--- src/rtl/mem_access_unit.sv ---
// MAR/MDR holder that runs one handshaked read or write against a variable-latency memory.
// Request visible the cycle after start; done pulses one cycle after ready or timeout; control inputs ignored while busy.
// Backpressure: mem_ready stalls the request state; the control unit stalls on busy.
module mem_access_unit #(
    parameter int DATA_W  = 32,
    parameter int ADDR_W  = 8,
    parameter int TIMEOUT = 16
) (
    input  logic              clock,
    input  logic              clear,
    input  logic [DATA_W-1:0] bus_data,
    input  logic              MAR_enable,
    input  logic              MDR_enable,
    input  logic              start_read,
    input  logic              start_write,
    output logic [DATA_W-1:0] MAR_data_out,
    output logic [DATA_W-1:0] MDR_data_out,
    output logic              busy,
    output logic              done,
    output logic              err,
    output logic [ADDR_W-1:0] mem_addr,
    output logic [DATA_W-1:0] mem_wdata,
    output logic              mem_re,
    output logic              mem_we,
    input  logic [DATA_W-1:0] mem_rdata,
    input  logic              mem_ready
);

    localparam int              CNT_W    = (TIMEOUT > 0) ? $clog2(TIMEOUT + 1) : 1;
    localparam bit              TMO_EN   = (TIMEOUT != 0);
    localparam logic [CNT_W-1:0] CNT_LAST = (TIMEOUT > 0) ? CNT_W'(TIMEOUT - 1) : '0;

    typedef enum logic [1:0] {
        S_IDLE  = 2'd0,
        S_READ  = 2'd1,
        S_WRITE = 2'd2,
        S_DONE  = 2'd3
    } state_t;

    state_t             state, state_nxt;
    logic [DATA_W-1:0]  mar, mar_nxt;
    logic [DATA_W-1:0]  mdr, mdr_nxt;
    logic [CNT_W-1:0]   cnt, cnt_nxt;
    logic               err_q, err_nxt;

    always_ff @(posedge clock or negedge clear) begin
        if (!clear) begin
            state <= S_IDLE;
        end else begin
            state <= state_nxt;
        end
    end

    always_comb begin
        state_nxt = state;
        mar_nxt   = mar;
        mdr_nxt   = mdr;
        cnt_nxt   = cnt;
        err_nxt   = err_q;
        case (state)
            S_IDLE: begin
                // Loads and start share the edge, so the transaction sees the freshly loaded registers.
                if (MAR_enable) mar_nxt = bus_data;
                if (MDR_enable) mdr_nxt = bus_data;
                if (start_read || start_write) begin
                    state_nxt = start_read ? S_READ : S_WRITE;
                    cnt_nxt   = '0;
                    err_nxt   = 1'b0;
                end
            end
            S_READ, S_WRITE: begin
                if (mem_ready) begin
                    if (state == S_READ) mdr_nxt = mem_rdata;
                    state_nxt = S_DONE;
                end else if (TMO_EN && (cnt == CNT_LAST)) begin
                    err_nxt   = 1'b1;
                    state_nxt = S_DONE;
                end else begin
                    cnt_nxt = cnt + CNT_W'(1);
                end
            end
            default: begin
                state_nxt = S_IDLE;
            end
        endcase
    end

    always_ff @(posedge clock or negedge clear) begin
        if (!clear) begin
            mar   <= '0;
            mdr   <= '0;
            cnt   <= '0;
            err_q <= 1'b0;
        end else begin
            mar   <= mar_nxt;
            mdr   <= mdr_nxt;
            cnt   <= cnt_nxt;
            err_q <= err_nxt;
        end
    end

    assign MAR_data_out = mar;
    assign MDR_data_out = mdr;
    assign busy         = (state != S_IDLE);
    assign done         = (state == S_DONE);
    assign err          = err_q;
    assign mem_addr     = mar[ADDR_W-1:0];
    assign mem_wdata    = mdr;
    assign mem_re       = (state == S_READ);
    assign mem_we       = (state == S_WRITE);

endmodule

--- config.mk ---
export PLATFORM = asap7
export DESIGN_NAME = mem_access_unit
export DESIGN_NICKNAME = d
export VERILOG_FILES = /design/src/rtl/mem_access_unit.sv
export SDC_FILE = /design/constraint.sdc
export NUM_CORES = 1
export LEC_CHECK = 0
export ABC_CLOCK_PERIOD_IN_PS = 285
export BUFFER_PORTS_ARGS = -buffer_cell BUFx2_ASAP7_75t_R
export CAP_MARGIN = 20
export CORE_MARGIN = 2
export CORE_UTILIZATION = 24
export CORNER = TC
export CTS_CLUSTER_SIZE = 24
export DETAILED_ROUTE_END_ITERATION = 12
export PLACE_DENSITY = 0.47
export SYNTH_ARGS = -nofsm -noshare
export SYNTH_HDL_FRONTEND = slang
export SYNTH_SLANG_ARGS = --single-unit
export TNS_END_PERCENT = 50
--- constraint.sdc ---
# times in ps, capacitances in fF
create_clock -name clock -period 285 [get_ports clock]
set_input_delay 42.75 -clock clock [delete_from_list [all_inputs] [get_ports clock]]
set_output_delay 42.75 -clock clock [all_outputs]
set_load 0.5 [all_outputs]
* Word-level counts from Yosys, hierarchy flattened
Cells that the tools add are included.
Storage, ports and cells: flip-flop bits (word level) 72, input port bits 71, output and inout port bits 109, logic and storage cells 45
Cells by class: add/subtract/negate cells 1, equality and inequality tests 12, muxes and demuxes 17, reduce and logical (&&, ||, !) cells 10
Operator list (number):
- 32-bit 2-to-1 mux | 3
- 32-bit case mux with 2 select lines | 1
- 5-bit 2-to-1 mux | 3
- 2-bit inequality test, second input constant | 7
- 4-bit AND reduction | 3
- 5-bit case mux with 2 select lines | 1
- 2-bit 2-to-1 mux | 4
- 5-bit by 1-bit adder with 5-bit output, second input constant | 1
- 5-bit by 4-bit equality test with 1-bit output, second input constant | 1
- 2-bit equality test, second input constant | 2
- 2-bit case mux with 2 select lines | 1
- 2-bit AND reduction | 2
- 2-bit nonzero test | 2
- 1-bit 2-to-1 mux | 3
- 3-bit inequality test, second input constant | 1
- 2-bit by 1-bit equality test with 1-bit output, second input constant | 1
- 2-bit logical NOT | 1
- 1-bit case mux with 2 select lines | 1
- 2-bit OR reduction | 1
- 1-bit logical OR | 1

* Depth between registers and ports, before layout
Gate-level depths: netlist of run 1.
depth after elaboration 4, gate-level depth with buffers 6, depth with buffers taken out 5

* Worst setup path after synthesis of run 1
OpenSTA, ideal clock, no wires.
path kind flip-flop to flip-flop, from register state[0], to register mdr[0] (netlist: MDR_data_out[0]), library setup time 25.8 ps, arrival time 218.1 ps, data required time 259.2 ps, slack 41.1 ps, cell stages (with the launch flop) 7, buffers on the path 2, period minus slack after synthesis 243.9 ps, cell sequence DFFASRHQNx1 BUFx6f AND2x4 OA21x2 BUFx6f OA211x2 AOI21x1
On the way: word-level cells in the longest chain between the ends 4, elaborated cells on any way between the ends 10, classes of those cells 5 x eq/ne; 1 x mux; 4 x reduce/logical
Ends and longest elaborated chain:
- start, declared | RTL line 40 | state_t state, state_nxt;
- start signal, assigned | RTL line 50 | state <= state_nxt;
- 2-bit by 1-bit equality test with 1-bit output / 2-bit equality test (equally long branches) | RTL line 60, 73
- 2-bit OR reduction | RTL line 60 | case (state)
- 2-bit inequality test (no source line) / 2-bit nonzero test (equally long branches)
- 4-bit AND reduction (no source line)
- end signal, assigned | RTL line 96 | mdr <= mdr_nxt;
- end, declared | RTL line 42 | logic [DATA_W-1:0] mdr, mdr_nxt;
Parallel ways exist; a longest one is shown, timed or not. A chain may end at the register's enable or synchronous reset.

* Worst setup path after layout of run 1
from register state[0], to output done
On the way: word-level cells in the longest chain between the ends 1
Ends and longest elaborated chain:
- 2-bit equality test | RTL line 105 | assign done = (state == S_DONE);
- end, declared | RTL line 19 | output logic done,
No other way between the ends.

==> summary.md, run 1 <==
| Metric | Value |
|---|---|
| Final worst slack | between 15 and 20 ps |
| Vias | 4510 |
| Post-Place Cells | 753 |
| CP max stage cell | DFFASRHQNx1 |
| Root buf cell | BUFx4 |
| Skew final | 4.14 ps |
| Drc violations | 0 |
| Die Y | 19.4 um |
| Worst Tran Pin Value | about 160 ps |
| PwrDens | 23900 nW/um^2 |
| Vias in the first global route | 4322 |
| Peak Freq | 3750 MHz |
| DRT Pass-1 Iters | 4 |
| Cell variety after synth | 24 |
| Final ANT Viol Nets | 0 |
| WL/cell | 2.01 um |
| Logic pwr share | 0.537 |
| Compound-Gate Fraction of Synth Area | 0.214 |
| Initial Util | 0.246 |
| Tmin final | 266 ps |
| Unrepaired setup endpoints after global routing | no |
| Cell Count, Final, Fillers Out | about 800 |
| Synth Cell Area | ~57 um^2 |
| Largest net degree at the start of global routing | between 70 and 80 |
| Avg Cell Area, Syn | between 0.1 and 0.15 um^2 |
| Largest family of logic cells by synthesized area | compound AO/OA/AOI/OAI gates |
| Final wirelength | 1620 um |
| Ratio of cells with drive above 1 in the final layout | 0.411 |
| Worst-Skew Late Latency | 64 ps |
| Leak pwr | 51.2 nW |
| Sw Ratio | 0.390 |
| Post-Synthesis Cells | 442 |
| First-pass GRT wire length | between 2000 and 2500 um |
| Final Hold Vio Count | 0 |
| Max cap viols | 0 |
| Worst-path fanout max | 7 |
| Tot GR Track Use | 0.0509 |
| CP Cell Sequence | BUFx3 > NOR2x1 > BUFx2 |
| Full die area | 377 um^2 |
| Post-place setup slack | -1.46 ps |
| Synth Warn # | 1 |
| Part of the cycle the worst path needs | 0.935 |
| Peak supply drop | 6.70 mV |
| Power Total | ~1.8 mW |
| Worst-case clock buffer depth | 2 |
| Cts bufs inserted | 9 |
| Reg power frac | 0.339 |
| #FFs+latches synth | 72 |
| # rows | 56 |
| Clock-pin slew on the worst setup and hold paths | ~24 ps |
| Int Pwr | 1.12 mW |
| GR Overflow Total | 0 |
| Startpoint Class | flop |
| Status | complete, no violations |
| Core area | 232 um^2 |
| Critical Path RT | roughly 240 ps |
| Clock power frac | 0.124 |
| Fillers | roughly 1200 |
| Switch Pwr | 0.718 mW |
| Htree depth | 3 |
| Via density | 5.62 |
| Xor-xnor portion of the synthesized cell area | 0.00281 |
| Critical Path Max Stage Delay | between 70 and 80 ps |
| # setup viols final | 0 |
| Kind of critical path | reg -> out |
| Adder-Cell Fraction of Synth Area | 0 |
| Number of top-level pins | 180 |
| Post-synthesis sequential area ratio | 0.479 |
| Total clock sinks | 72 |
| Post-CTS Setup Bufs | 0 |
| Relative slew slack | 0.498 |
| Critical path arrival | roughly 220 ps |
| Layout net count | 757 |
| Diodes inserted | 0 |
| Crit path capture type | primary output |
| Final HPWL DP | 1240 um |
| Iteration-0 DRC Markers | 67 |
| Placer Congestion | 0.530 |
| Port bufs | roughly 180 |
| Kind of path behind the tightest hold check | in -> reg |
| CTS tree | built |
| Simple-gate share of the synthesized area | 0.133 |
| Die Span X | 19.4 um |
| Slew Limit Fails | 0 |
| Area grow syn2layout | 35.2% |
[power groups by stage]
| stage | registers, mW | clock network, mW | logic (mW) |
|---|---|---|---|
| floorplan | 0.619 | 0 | 0.744 |
| global placement | 0.634 | 0 | 0.989 |
| detailed placement | 0.636 | 0 | 0.995 |
| CTS | 0.627 | 0.235 | 1.01 |
| global route | 0.637 | 0.244 | 1.07 |
| finish | 0.625 | 0.229 | 0.989 |
[cell usage after synthesis]
cell / instances / share of area
INVx1: 107 / 0.082
NAND2x1: 34 / 0.052
OR4x1: 2 / 0.0036
BUFx3: 5 / 0.0077
AND2x4: 1 / 0.0026
BUFx2: 49 / 0.063
AO32x1: 1 / 0.0020
OR2x2: 1 / 0.0015
AND3x1: 5 / 0.0077
XNOR2x2: 1 / 0.0028
OAI21x1: 4 / 0.0082
AO21x1: 36 / 0.055
OR3x1: 3 / 0.0046
NOR2x1: 34 / 0.052
BUFx6f: 4 / 0.010
AND2x2: 4 / 0.0061
AOI21x1: 35 / 0.072
AOI22x1: 1 / 0.0026
OA21x2: 5 / 0.0090
BUFx4f: 4 / 0.0082
DFFASRHQNx1: 72 / 0.48
OA211x2: 32 / 0.065
TIEHIx1: 1 / 0.00077
OR5x1: 1 / 0.0020
[repair_timing]
item                                    CTS  global route
hold buffers                             30             3
hold endpoints to repair                 30             3
endpoints found under the setup margin    0            32
gates resized for setup                   0             0
[placed cells by master, fill, tap and decap left out, drive strengths merged, types with 5 or more instances in the layout]
| cell type | Yosys | final |
|---|---|---|
| BUF | 62 | 238 |
| INV | 107 | 108 |
| DFFASRHQN | 72 | 72 |
| TIEHI | 1 | 72 |
| AO21 | 36 | 36 |
| AOI21 | 35 | 35 |
| NAND2 | 34 | 34 |
| NOR2 | 34 | 34 |
| OA211 | 32 | 32 |
| OA21 | 5 | 6 |
| AND3 | 5 | 5 |
| AND2 | 5 | 5 |
[layout make-up]
type / count / area [um^2] / share of cell area
Timing Repair Buffer: 223 / 16.7 / 0.216
Multi-Input combinational cell: 201 / 20.0 / 0.260
Tap cell: 112 / 3.27 / 0.0424
Sequential cell: 72 / 27.3 / 0.354
Tie cell: 72 / 3.15 / 0.0409
Clock inverter: 1 / 0.0729 / 0.000946
Clock buffer: 15 / 1.90 / 0.0246
Inverter: 107 / 4.68 / 0.0608
[layer usage]
| layer | wire length [um] | part of all wire | track usage |
|---|---|---|---|
| M2 | 631 | 0.39 | 0.110 |
| M7 | 0 | 0 | 0 |
| M5 | 134 | 0.083 | 0.0279 |
| M6 | 0 | 0 | 0 |
| M3 | 673 | 0.42 | 0.0864 |
| M4 | 176 | 0.11 | 0.0287 |
[cells by family after synthesis]
group | Yosys count
buffers and inverters | 169
AOI/OAI and AO/OA | 114
and+or+nand+nor | 85
DFF | 72
xor gates and xnor gates | 1
other | 1
[worst max-delay path: cells and delay by family (launching register included)]
family                 cells  cell delay [ps]
AND/OR/NAND/NOR            1               25
flip-flops                 1               74
buffers and inverters      2               60
[per-stage QoR]
stage	cell area [um^2]	hold slack [ps]	TNS (ps)	utilization
after detailed placement	72.6	57.9	-8.99	0.313
after global routing	77.0	8.31	0	0.332
after global placement	72.6	57.5	0	0.313
final	77.0	12.5	0	0.332
after floorplan	60.1	21.6	0	-
after CTS	76.7	0.0269	0	0.331
[worst paths after layout]
check,slack [ps],endpoint,cells past startpoint,start
max in group asynchronous,216,MAR_data_out[24]$_DFFE_PN0P_,3,clear
min,13,cnt[2]$_DFFE_PN0P_,3,mem_ready
max,19,done,3,state[0]$_DFFE_PN0P_
min reg2reg,57,MDR_data_out[23]$_DFFE_PN0P_,1,MDR_data_out[23]$_DFFE_PN0P_
max reg2reg,19,MAR_data_out[3]$_DFFE_PN0P_,5,state[1]$_DFFE_PN0P_
min in group asynchronous,14,err$_DFFE_PN0P_,3,clear
[sequential cells by signal, summed over array words and instances, names as in the netlist]
| signal | count |
|---|---|
| MAR_data_out | 32 |
| state | 2 |
| cnt | 5 |
| MDR_data_out | 32 |
| err | 1 |
No activity file was read; power rests on OpenSTA's default activity.
==> run 2, diff against run 1 <==
--- a/config.mk
+++ b/config.mk
@@ -11,6 +11,7 @@
 export CORE_MARGIN = 2
 export CORE_UTILIZATION = 24
 export CORNER = TC
+export CTS_BUF_LIST = BUFx16f_ASAP7_75t_R
 export CTS_CLUSTER_SIZE = 24
 export DETAILED_ROUTE_END_ITERATION = 12
 export PLACE_DENSITY = 0.47
==> run 2 against run 1 <==
Effect of this change:
- clock power grew 55%
- global-route usage is essentially flat
- first-iteration DRC count shrank 18%
- worst setup slack gained 4.9 ps
- hold slack gained 5.2 ps
- utilization shrank 0.47 points
- sequential share of layout area grew 0.50 points
- highest routed layer unchanged
==> summary.md, run 2 (synthesis results as in run 1) <==
| Metric | Value |
|---|---|
| Cts bufs inserted | 9 |
| CTS hold repair buffers | 0 |
| Worst-path fanout max | 56 |
| Vias in the first global route | 4190 |
| CTS-repair resized insts | 0 |
| Final ANT Viol Nets | 0 |
| Number of top-level pins | 180 |
| Skew final | between 3 and 4 ps |
| Layout net count | 724 |
| PwrDens | 25900 nW/um^2 |
| Core area | approximately 230 um^2 |
| Commonest non-fill, non-tap cell in the layout | BUFx2 |
| Startpoint Class | flop |
| Placer Congestion | 0.530 |
| Drc violations | 0 |
| Tmin final | 262 ps |
| Diodes inserted | 0 |
| Leak pwr | 51.4 nW |
| Post-CTS Setup Bufs | 0 |
| Crit path capture type | flop |
| Iteration-0 DRC Markers | 55 |
| Area grow syn2layout | 33.3% |
| Port bufs | around 180 |
| Finished Cell Area | around 76 um^2 |
| Largest delay share family, worst path | buffers and inverters |
| Fillers | 1165 |
| Largest net degree at the start of global routing | 73 |
| Slew Limit Fails | 0 |
| Worst Tran Pin Value | about 150 ps |
| Commonest cells after routing, fill and taps aside | BUFx2 (179), INVx1 (108), DFFASRHQNx1 (72), TIEHIx1 (72), AO21x1 (36) |
| Htree depth | 3 |
| Root buf cell | BUFx16f |
| # setup viols final | 0 |
| Worst-Skew Late Latency | 48 ps |
| Final wirelength | 1610 um |
| Final Hold Vio Count | 0 |
| WL/cell | about 2.1 um |
| Final core utilization | 0.328 |
| Status | complete, no violations |
| Part of the cycle the worst path needs | 0.918 |
| Vias | 4410 |
| Via density | approximately 5.7 |
| Total clock sinks | 72 |
| Kind of path behind the tightest hold check | in -> reg |
| # rows | 56 |
| GR Overflow Total | 0 |
| Fin Setup TNS | 0 ps |
| Critical Path Max Stage Delay | roughly 60 ps |
| CTS tree | built |
| Final HPWL DP | 1240 um |
| Full die area | 377 um^2 |
| Ratio of cells with drive above 1 in the final layout | 0.380 |
| CP bufs+invs | 2 |
| Die Span X | 19.4 um |
| Unrepaired setup endpoints after global routing | no |
| Tot GR Track Use | 0.0508 |
| Critical path arrival | 302 ps |
| Peak supply drop | ~6.4 mV |
| Critical Path RT | 326 ps |
| Clock-pin slew on the worst setup and hold paths | ~12 ps |
| Post-DP Area | a little over 70 um^2 |
| Post-place setup slack | -1.46 ps |
| CP max stage cell | DFFASRHQNx1 |
| First-pass GRT wire length | between 2000 and 2500 um |
| Peak Freq | 3820 MHz |
| Final worst slack | 23.5 ps |
| Max cap viols | 0 |
| Relative slew slack | 0.524 |
| Die Y | 19.4 um |
| Initial Util | 0.246 |
| Kind of critical path | reg -> reg |
| Worst-case clock buffer depth | 2 |
| DRT Pass-1 Iters | 4 |
| CP Cell Sequence | BUFx3 > AND3x1 > BUFx6f > NOR2x1 > AO21x1 |
-- run 2: area by class of cell --
cell class              count  area, um^2  share of cell area
clock buffers               9        2.89              0.0380
clock inverters             7       0.408             0.00538
inverters                 107        4.68              0.0616
multi-input cells         201        20.0               0.264
flip-flops and latches     72        27.3               0.359
well taps                 112        3.27              0.0430
tie cells                  72        3.15              0.0415
repair buffers            190        14.2               0.188
-- run 2: power by group --
group | internal (mW) | switching (mW)
registers | 0.515 | 0.115
clock network | 0.222 | 0.133
logic | 0.486 | 0.495
total | 1.22 | 0.743
-- run 2: metal layers --
layer	track usage	up-vias	routed length (um)
M4	0.0269	114	188
M2	0.110	2304	617
M6	0	0	0
M7	0	-	0
M1	-	1675	-
M5	0.0344	0	157
M3	0.0824	317	642
-- run 2: worst paths after layout --
check / cells past startpoint / end / slack (ps) / startpoint
max: 5 / MAR_data_out[1]$_DFFE_PN0P_ / 23 / state[1]$_DFFE_PN0P_
min: 2 / MAR_data_out[11]$_DFFE_PN0P_ / 18 / bus_data[11]
max reg2reg: 5 / MAR_data_out[1]$_DFFE_PN0P_ / 23 / state[1]$_DFFE_PN0P_
min reg2reg: 1 / MDR_data_out[23]$_DFFE_PN0P_ / 57 / MDR_data_out[23]$_DFFE_PN0P_
max in group asynchronous: 2 / MDR_data_out[28]$_DFFE_PN0P_ / 215 / clear
min in group asynchronous: 2 / err$_DFFE_PN0P_ / 18 / clear
-- run 2: stage by stage --
stage	hold WS [ps]	total power [mW]	instances
6_report	17.7	1.96	770
5_1_grt	17.6	2.07	770
4_1_cts	16.6	1.99	769
3_5_place_dp	57.9	1.63	753
3_3_place_gp	57.5	1.62	753
2_1_floorplan	21.6	1.36	513
==> run 3, diff against run 2 <==
--- a/config.mk
+++ b/config.mk
@@ -8,13 +8,15 @@
 export ABC_CLOCK_PERIOD_IN_PS = 285
 export BUFFER_PORTS_ARGS = -buffer_cell BUFx2_ASAP7_75t_R
 export CAP_MARGIN = 20
+export CELL_PAD_IN_SITES_DETAIL_PLACEMENT = 1
+export CELL_PAD_IN_SITES_GLOBAL_PLACEMENT = 1
 export CORE_MARGIN = 2
 export CORE_UTILIZATION = 24
 export CORNER = TC
 export CTS_BUF_LIST = BUFx16f_ASAP7_75t_R
 export CTS_CLUSTER_SIZE = 24
 export DETAILED_ROUTE_END_ITERATION = 12
-export PLACE_DENSITY = 0.47
+export PLACE_DENSITY = 0.57
 export SYNTH_ARGS = -nofsm -noshare
 export SYNTH_HDL_FRONTEND = slang
 export SYNTH_SLANG_ARGS = --single-unit
==> run 3 against run 2 <==
Effect of this change:
- cell count stayed put
- critical path depth stayed put
- clock power hardly changed
- power is 0.11% lower
- non-clock buffer count stayed put
- critical path type unchanged
- largest cell class unchanged
- largest power group unchanged
==> summary.md, run 3 (synthesis results as in run 1) <==
| Metric | Value |
|---|---|
| Status | complete, no violations |
| Final Hold Vio Count | 0 |
| Core area | 232 um^2 |
| Logic pwr share | 0.501 |
| Port bufs | around 180 |
| Kind of path behind the tightest hold check | in -> async |
| Peak supply drop | 4.95 mV |
| DRT Pass-1 Iters | 3 |
| CTS-repair resized insts | 0 |
| WL/cell | 2.17 um |
| Number of top-level pins | 180 |
| Via density | 5.77 |
| # setup viols final | 0 |
| Root buf cell | BUFx16f |
| CTS hold repair buffers | 0 |
| Initial Util | 0.246 |
| Post-CTS Setup Bufs | 0 |
| CP Cell Sequence | BUFx3 > AND2x4 > OA21x2 > OA211x2 > AOI21x1 |
| Worst-Skew Late Latency | 47 ps |
| Fin Setup TNS | 0 ps |
| Layout net count | 724 |
| Multi-input logic area | 20.0 um^2 |
| Clock-pin slew on the worst setup and hold paths | 10 ps |
| Die Y | 19.4 um |
| # rows | between 50 and 60 |
| Slew Limit Fails | 0 |
| Critical Path Max Stage Delay | 70 ps |
| Tot GR Track Use | 0.0532 |
| Worst-case clock buffer depth | 2 |
| Post-DP Area | 72.6 um^2 |
| Switch Pwr | 0.741 mW |
| First-pass GRT wire length | 2540 um |
| Part of the cycle the worst path needs | 0.907 |
| Placer Congestion | 0.530 |
| Min Hold Slack | roughly 14 ps |
| CP max stage cell | DFFASRHQNx1 |
| Critical path arrival | 283 ps |
| Kind of critical path | reg -> reg |
| PwrDens | 25800 nW/um^2 |
| Power Total | between 1.5 and 2 mW |
| Skew final | about 2.9 ps |
| Finished Cell Area | 76.0 um^2 |
| Final core utilization | 0.328 |
| Cts bufs inserted | 9 |
| Leak pwr | 51.6 nW |
| Vias in the first global route | 4417 |
| Largest delay share family, worst path | compound AO/OA/AOI/OAI gates |
| Iteration-0 DRC Markers | 81 |
| Tmin final | 258 ps |
| Clock power frac | 0.180 |
| Commonest cells after routing, fill and taps aside | BUFx2 (179), INVx1 (109), DFFASRHQNx1 (72), TIEHIx1 (72), AO21x1 (36) |
| Relative slew slack | 0.457 |
| Fillers | approximately 1400 |
| Final wirelength | 1670 um |
| Final HPWL DP | 1290 um |
| Sw Ratio | 0.378 |
| Critical Path RT | 309 ps |
| Commonest non-fill, non-tap cell in the layout | BUFx2 |
| Startpoint Class | flop |
| Int Pwr | between 1 and 1.5 mW |
| CTS tree | built |
| Htree depth | 3 |
| Crit path capture type | flop |
| Area grow syn2layout | 33.3% |
| GR Overflow Total | 0 |
| Max cap viols | 0 |
| Final ANT Viol Nets | 0 |
| Die Span X | 19.4 um |
| Peak Freq | between 3000 and 4000 MHz |
| Register Area | 27.3 um^2 |
| Vias | ~4400 |
| Worst Tran Pin Value | 174 ps |
| Largest net degree at the start of global routing | 73 |
| Total clock sinks | 72 |
| CP bufs+invs | 1 |
| Reg power frac | 0.320 |
| Drc violations | 0 |
| Full die area | 377 um^2 |
| Ratio of cells with drive above 1 in the final layout | 0.378 |
| Unrepaired setup endpoints after global routing | no |
| Diodes inserted | 0 |
| Worst-path fanout max | 16 |
==> run 3: cell count changes in the layout (fill, tap and decap cells not counted) <==
cell    before  now
BUFx6f       4    3
INVx1      108  109
INVx3        1    0
BUFx10       0    1
==> run 3: metrics by stage <==
step / setup WS (ps) / instances
2_1_floorplan: 41.1 / 513
3_3_place_gp: 2.27 / 753
3_5_place_dp: -3.09 / 753
4_1_cts: 23.4 / 770
5_1_grt: 17.0 / 770
6_report: 26.5 / 770
==> run 3: final cells by class <==
type | count | area share
clock buffer | 9 | 0.0380
clock inverter | 7 | 0.00499
inverter | 107 | 0.0616
multi-input combinational | 201 | 0.263
sequential | 72 | 0.359
tap | 112 | 0.0430
tie | 72 | 0.0415
timing repair buffer | 190 | 0.188
==> run 3: routing by layer <==
metal,up-vias,global-route usage,wire (um)
M1,1675,-,-
M2,2372,0.108,636
M3,273,0.0968,732
M4,122,0.0259,155
M5,0,0.0324,148
M6,0,0,0
M7,-,0,0
==> run 3: power by group through the flow <==
| stage | clock, mW | sequential [mW] | combinational (mW) |
|---|---|---|---|
| floorplan | 0 | 0.619 | 0.744 |
| global placement | 0 | 0.633 | 0.988 |
| detailed placement | 0 | 0.634 | 1.00 |
| CTS | 0.360 | 0.630 | 1.01 |
| global route | 0.371 | 0.639 | 1.06 |
| finish | 0.353 | 0.628 | 0.982 |
==> run 3: worst paths after layout <==
path,startpoint,end,slack [ps],cells after the start
hold reg to reg,cnt[3]$_DFFE_PN0P_,cnt[3]$_DFFE_PN0P_,58,1
hold / removal,clear,err$_DFFE_PN0P_,14,2
max in group asynchronous,clear,MDR_data_out[28]$_DFFE_PN0P_,214,2
setup reg to reg,state[0]$_DFFE_PN0P_,MDR_data_out[30]$_DFFE_PN0P_,27,5
min in group clock,bus_data[17],MAR_data_out[17]$_DFFE_PN0P_,19,2
setup / recovery,state[0]$_DFFE_PN0P_,MDR_data_out[30]$_DFFE_PN0P_,27,5
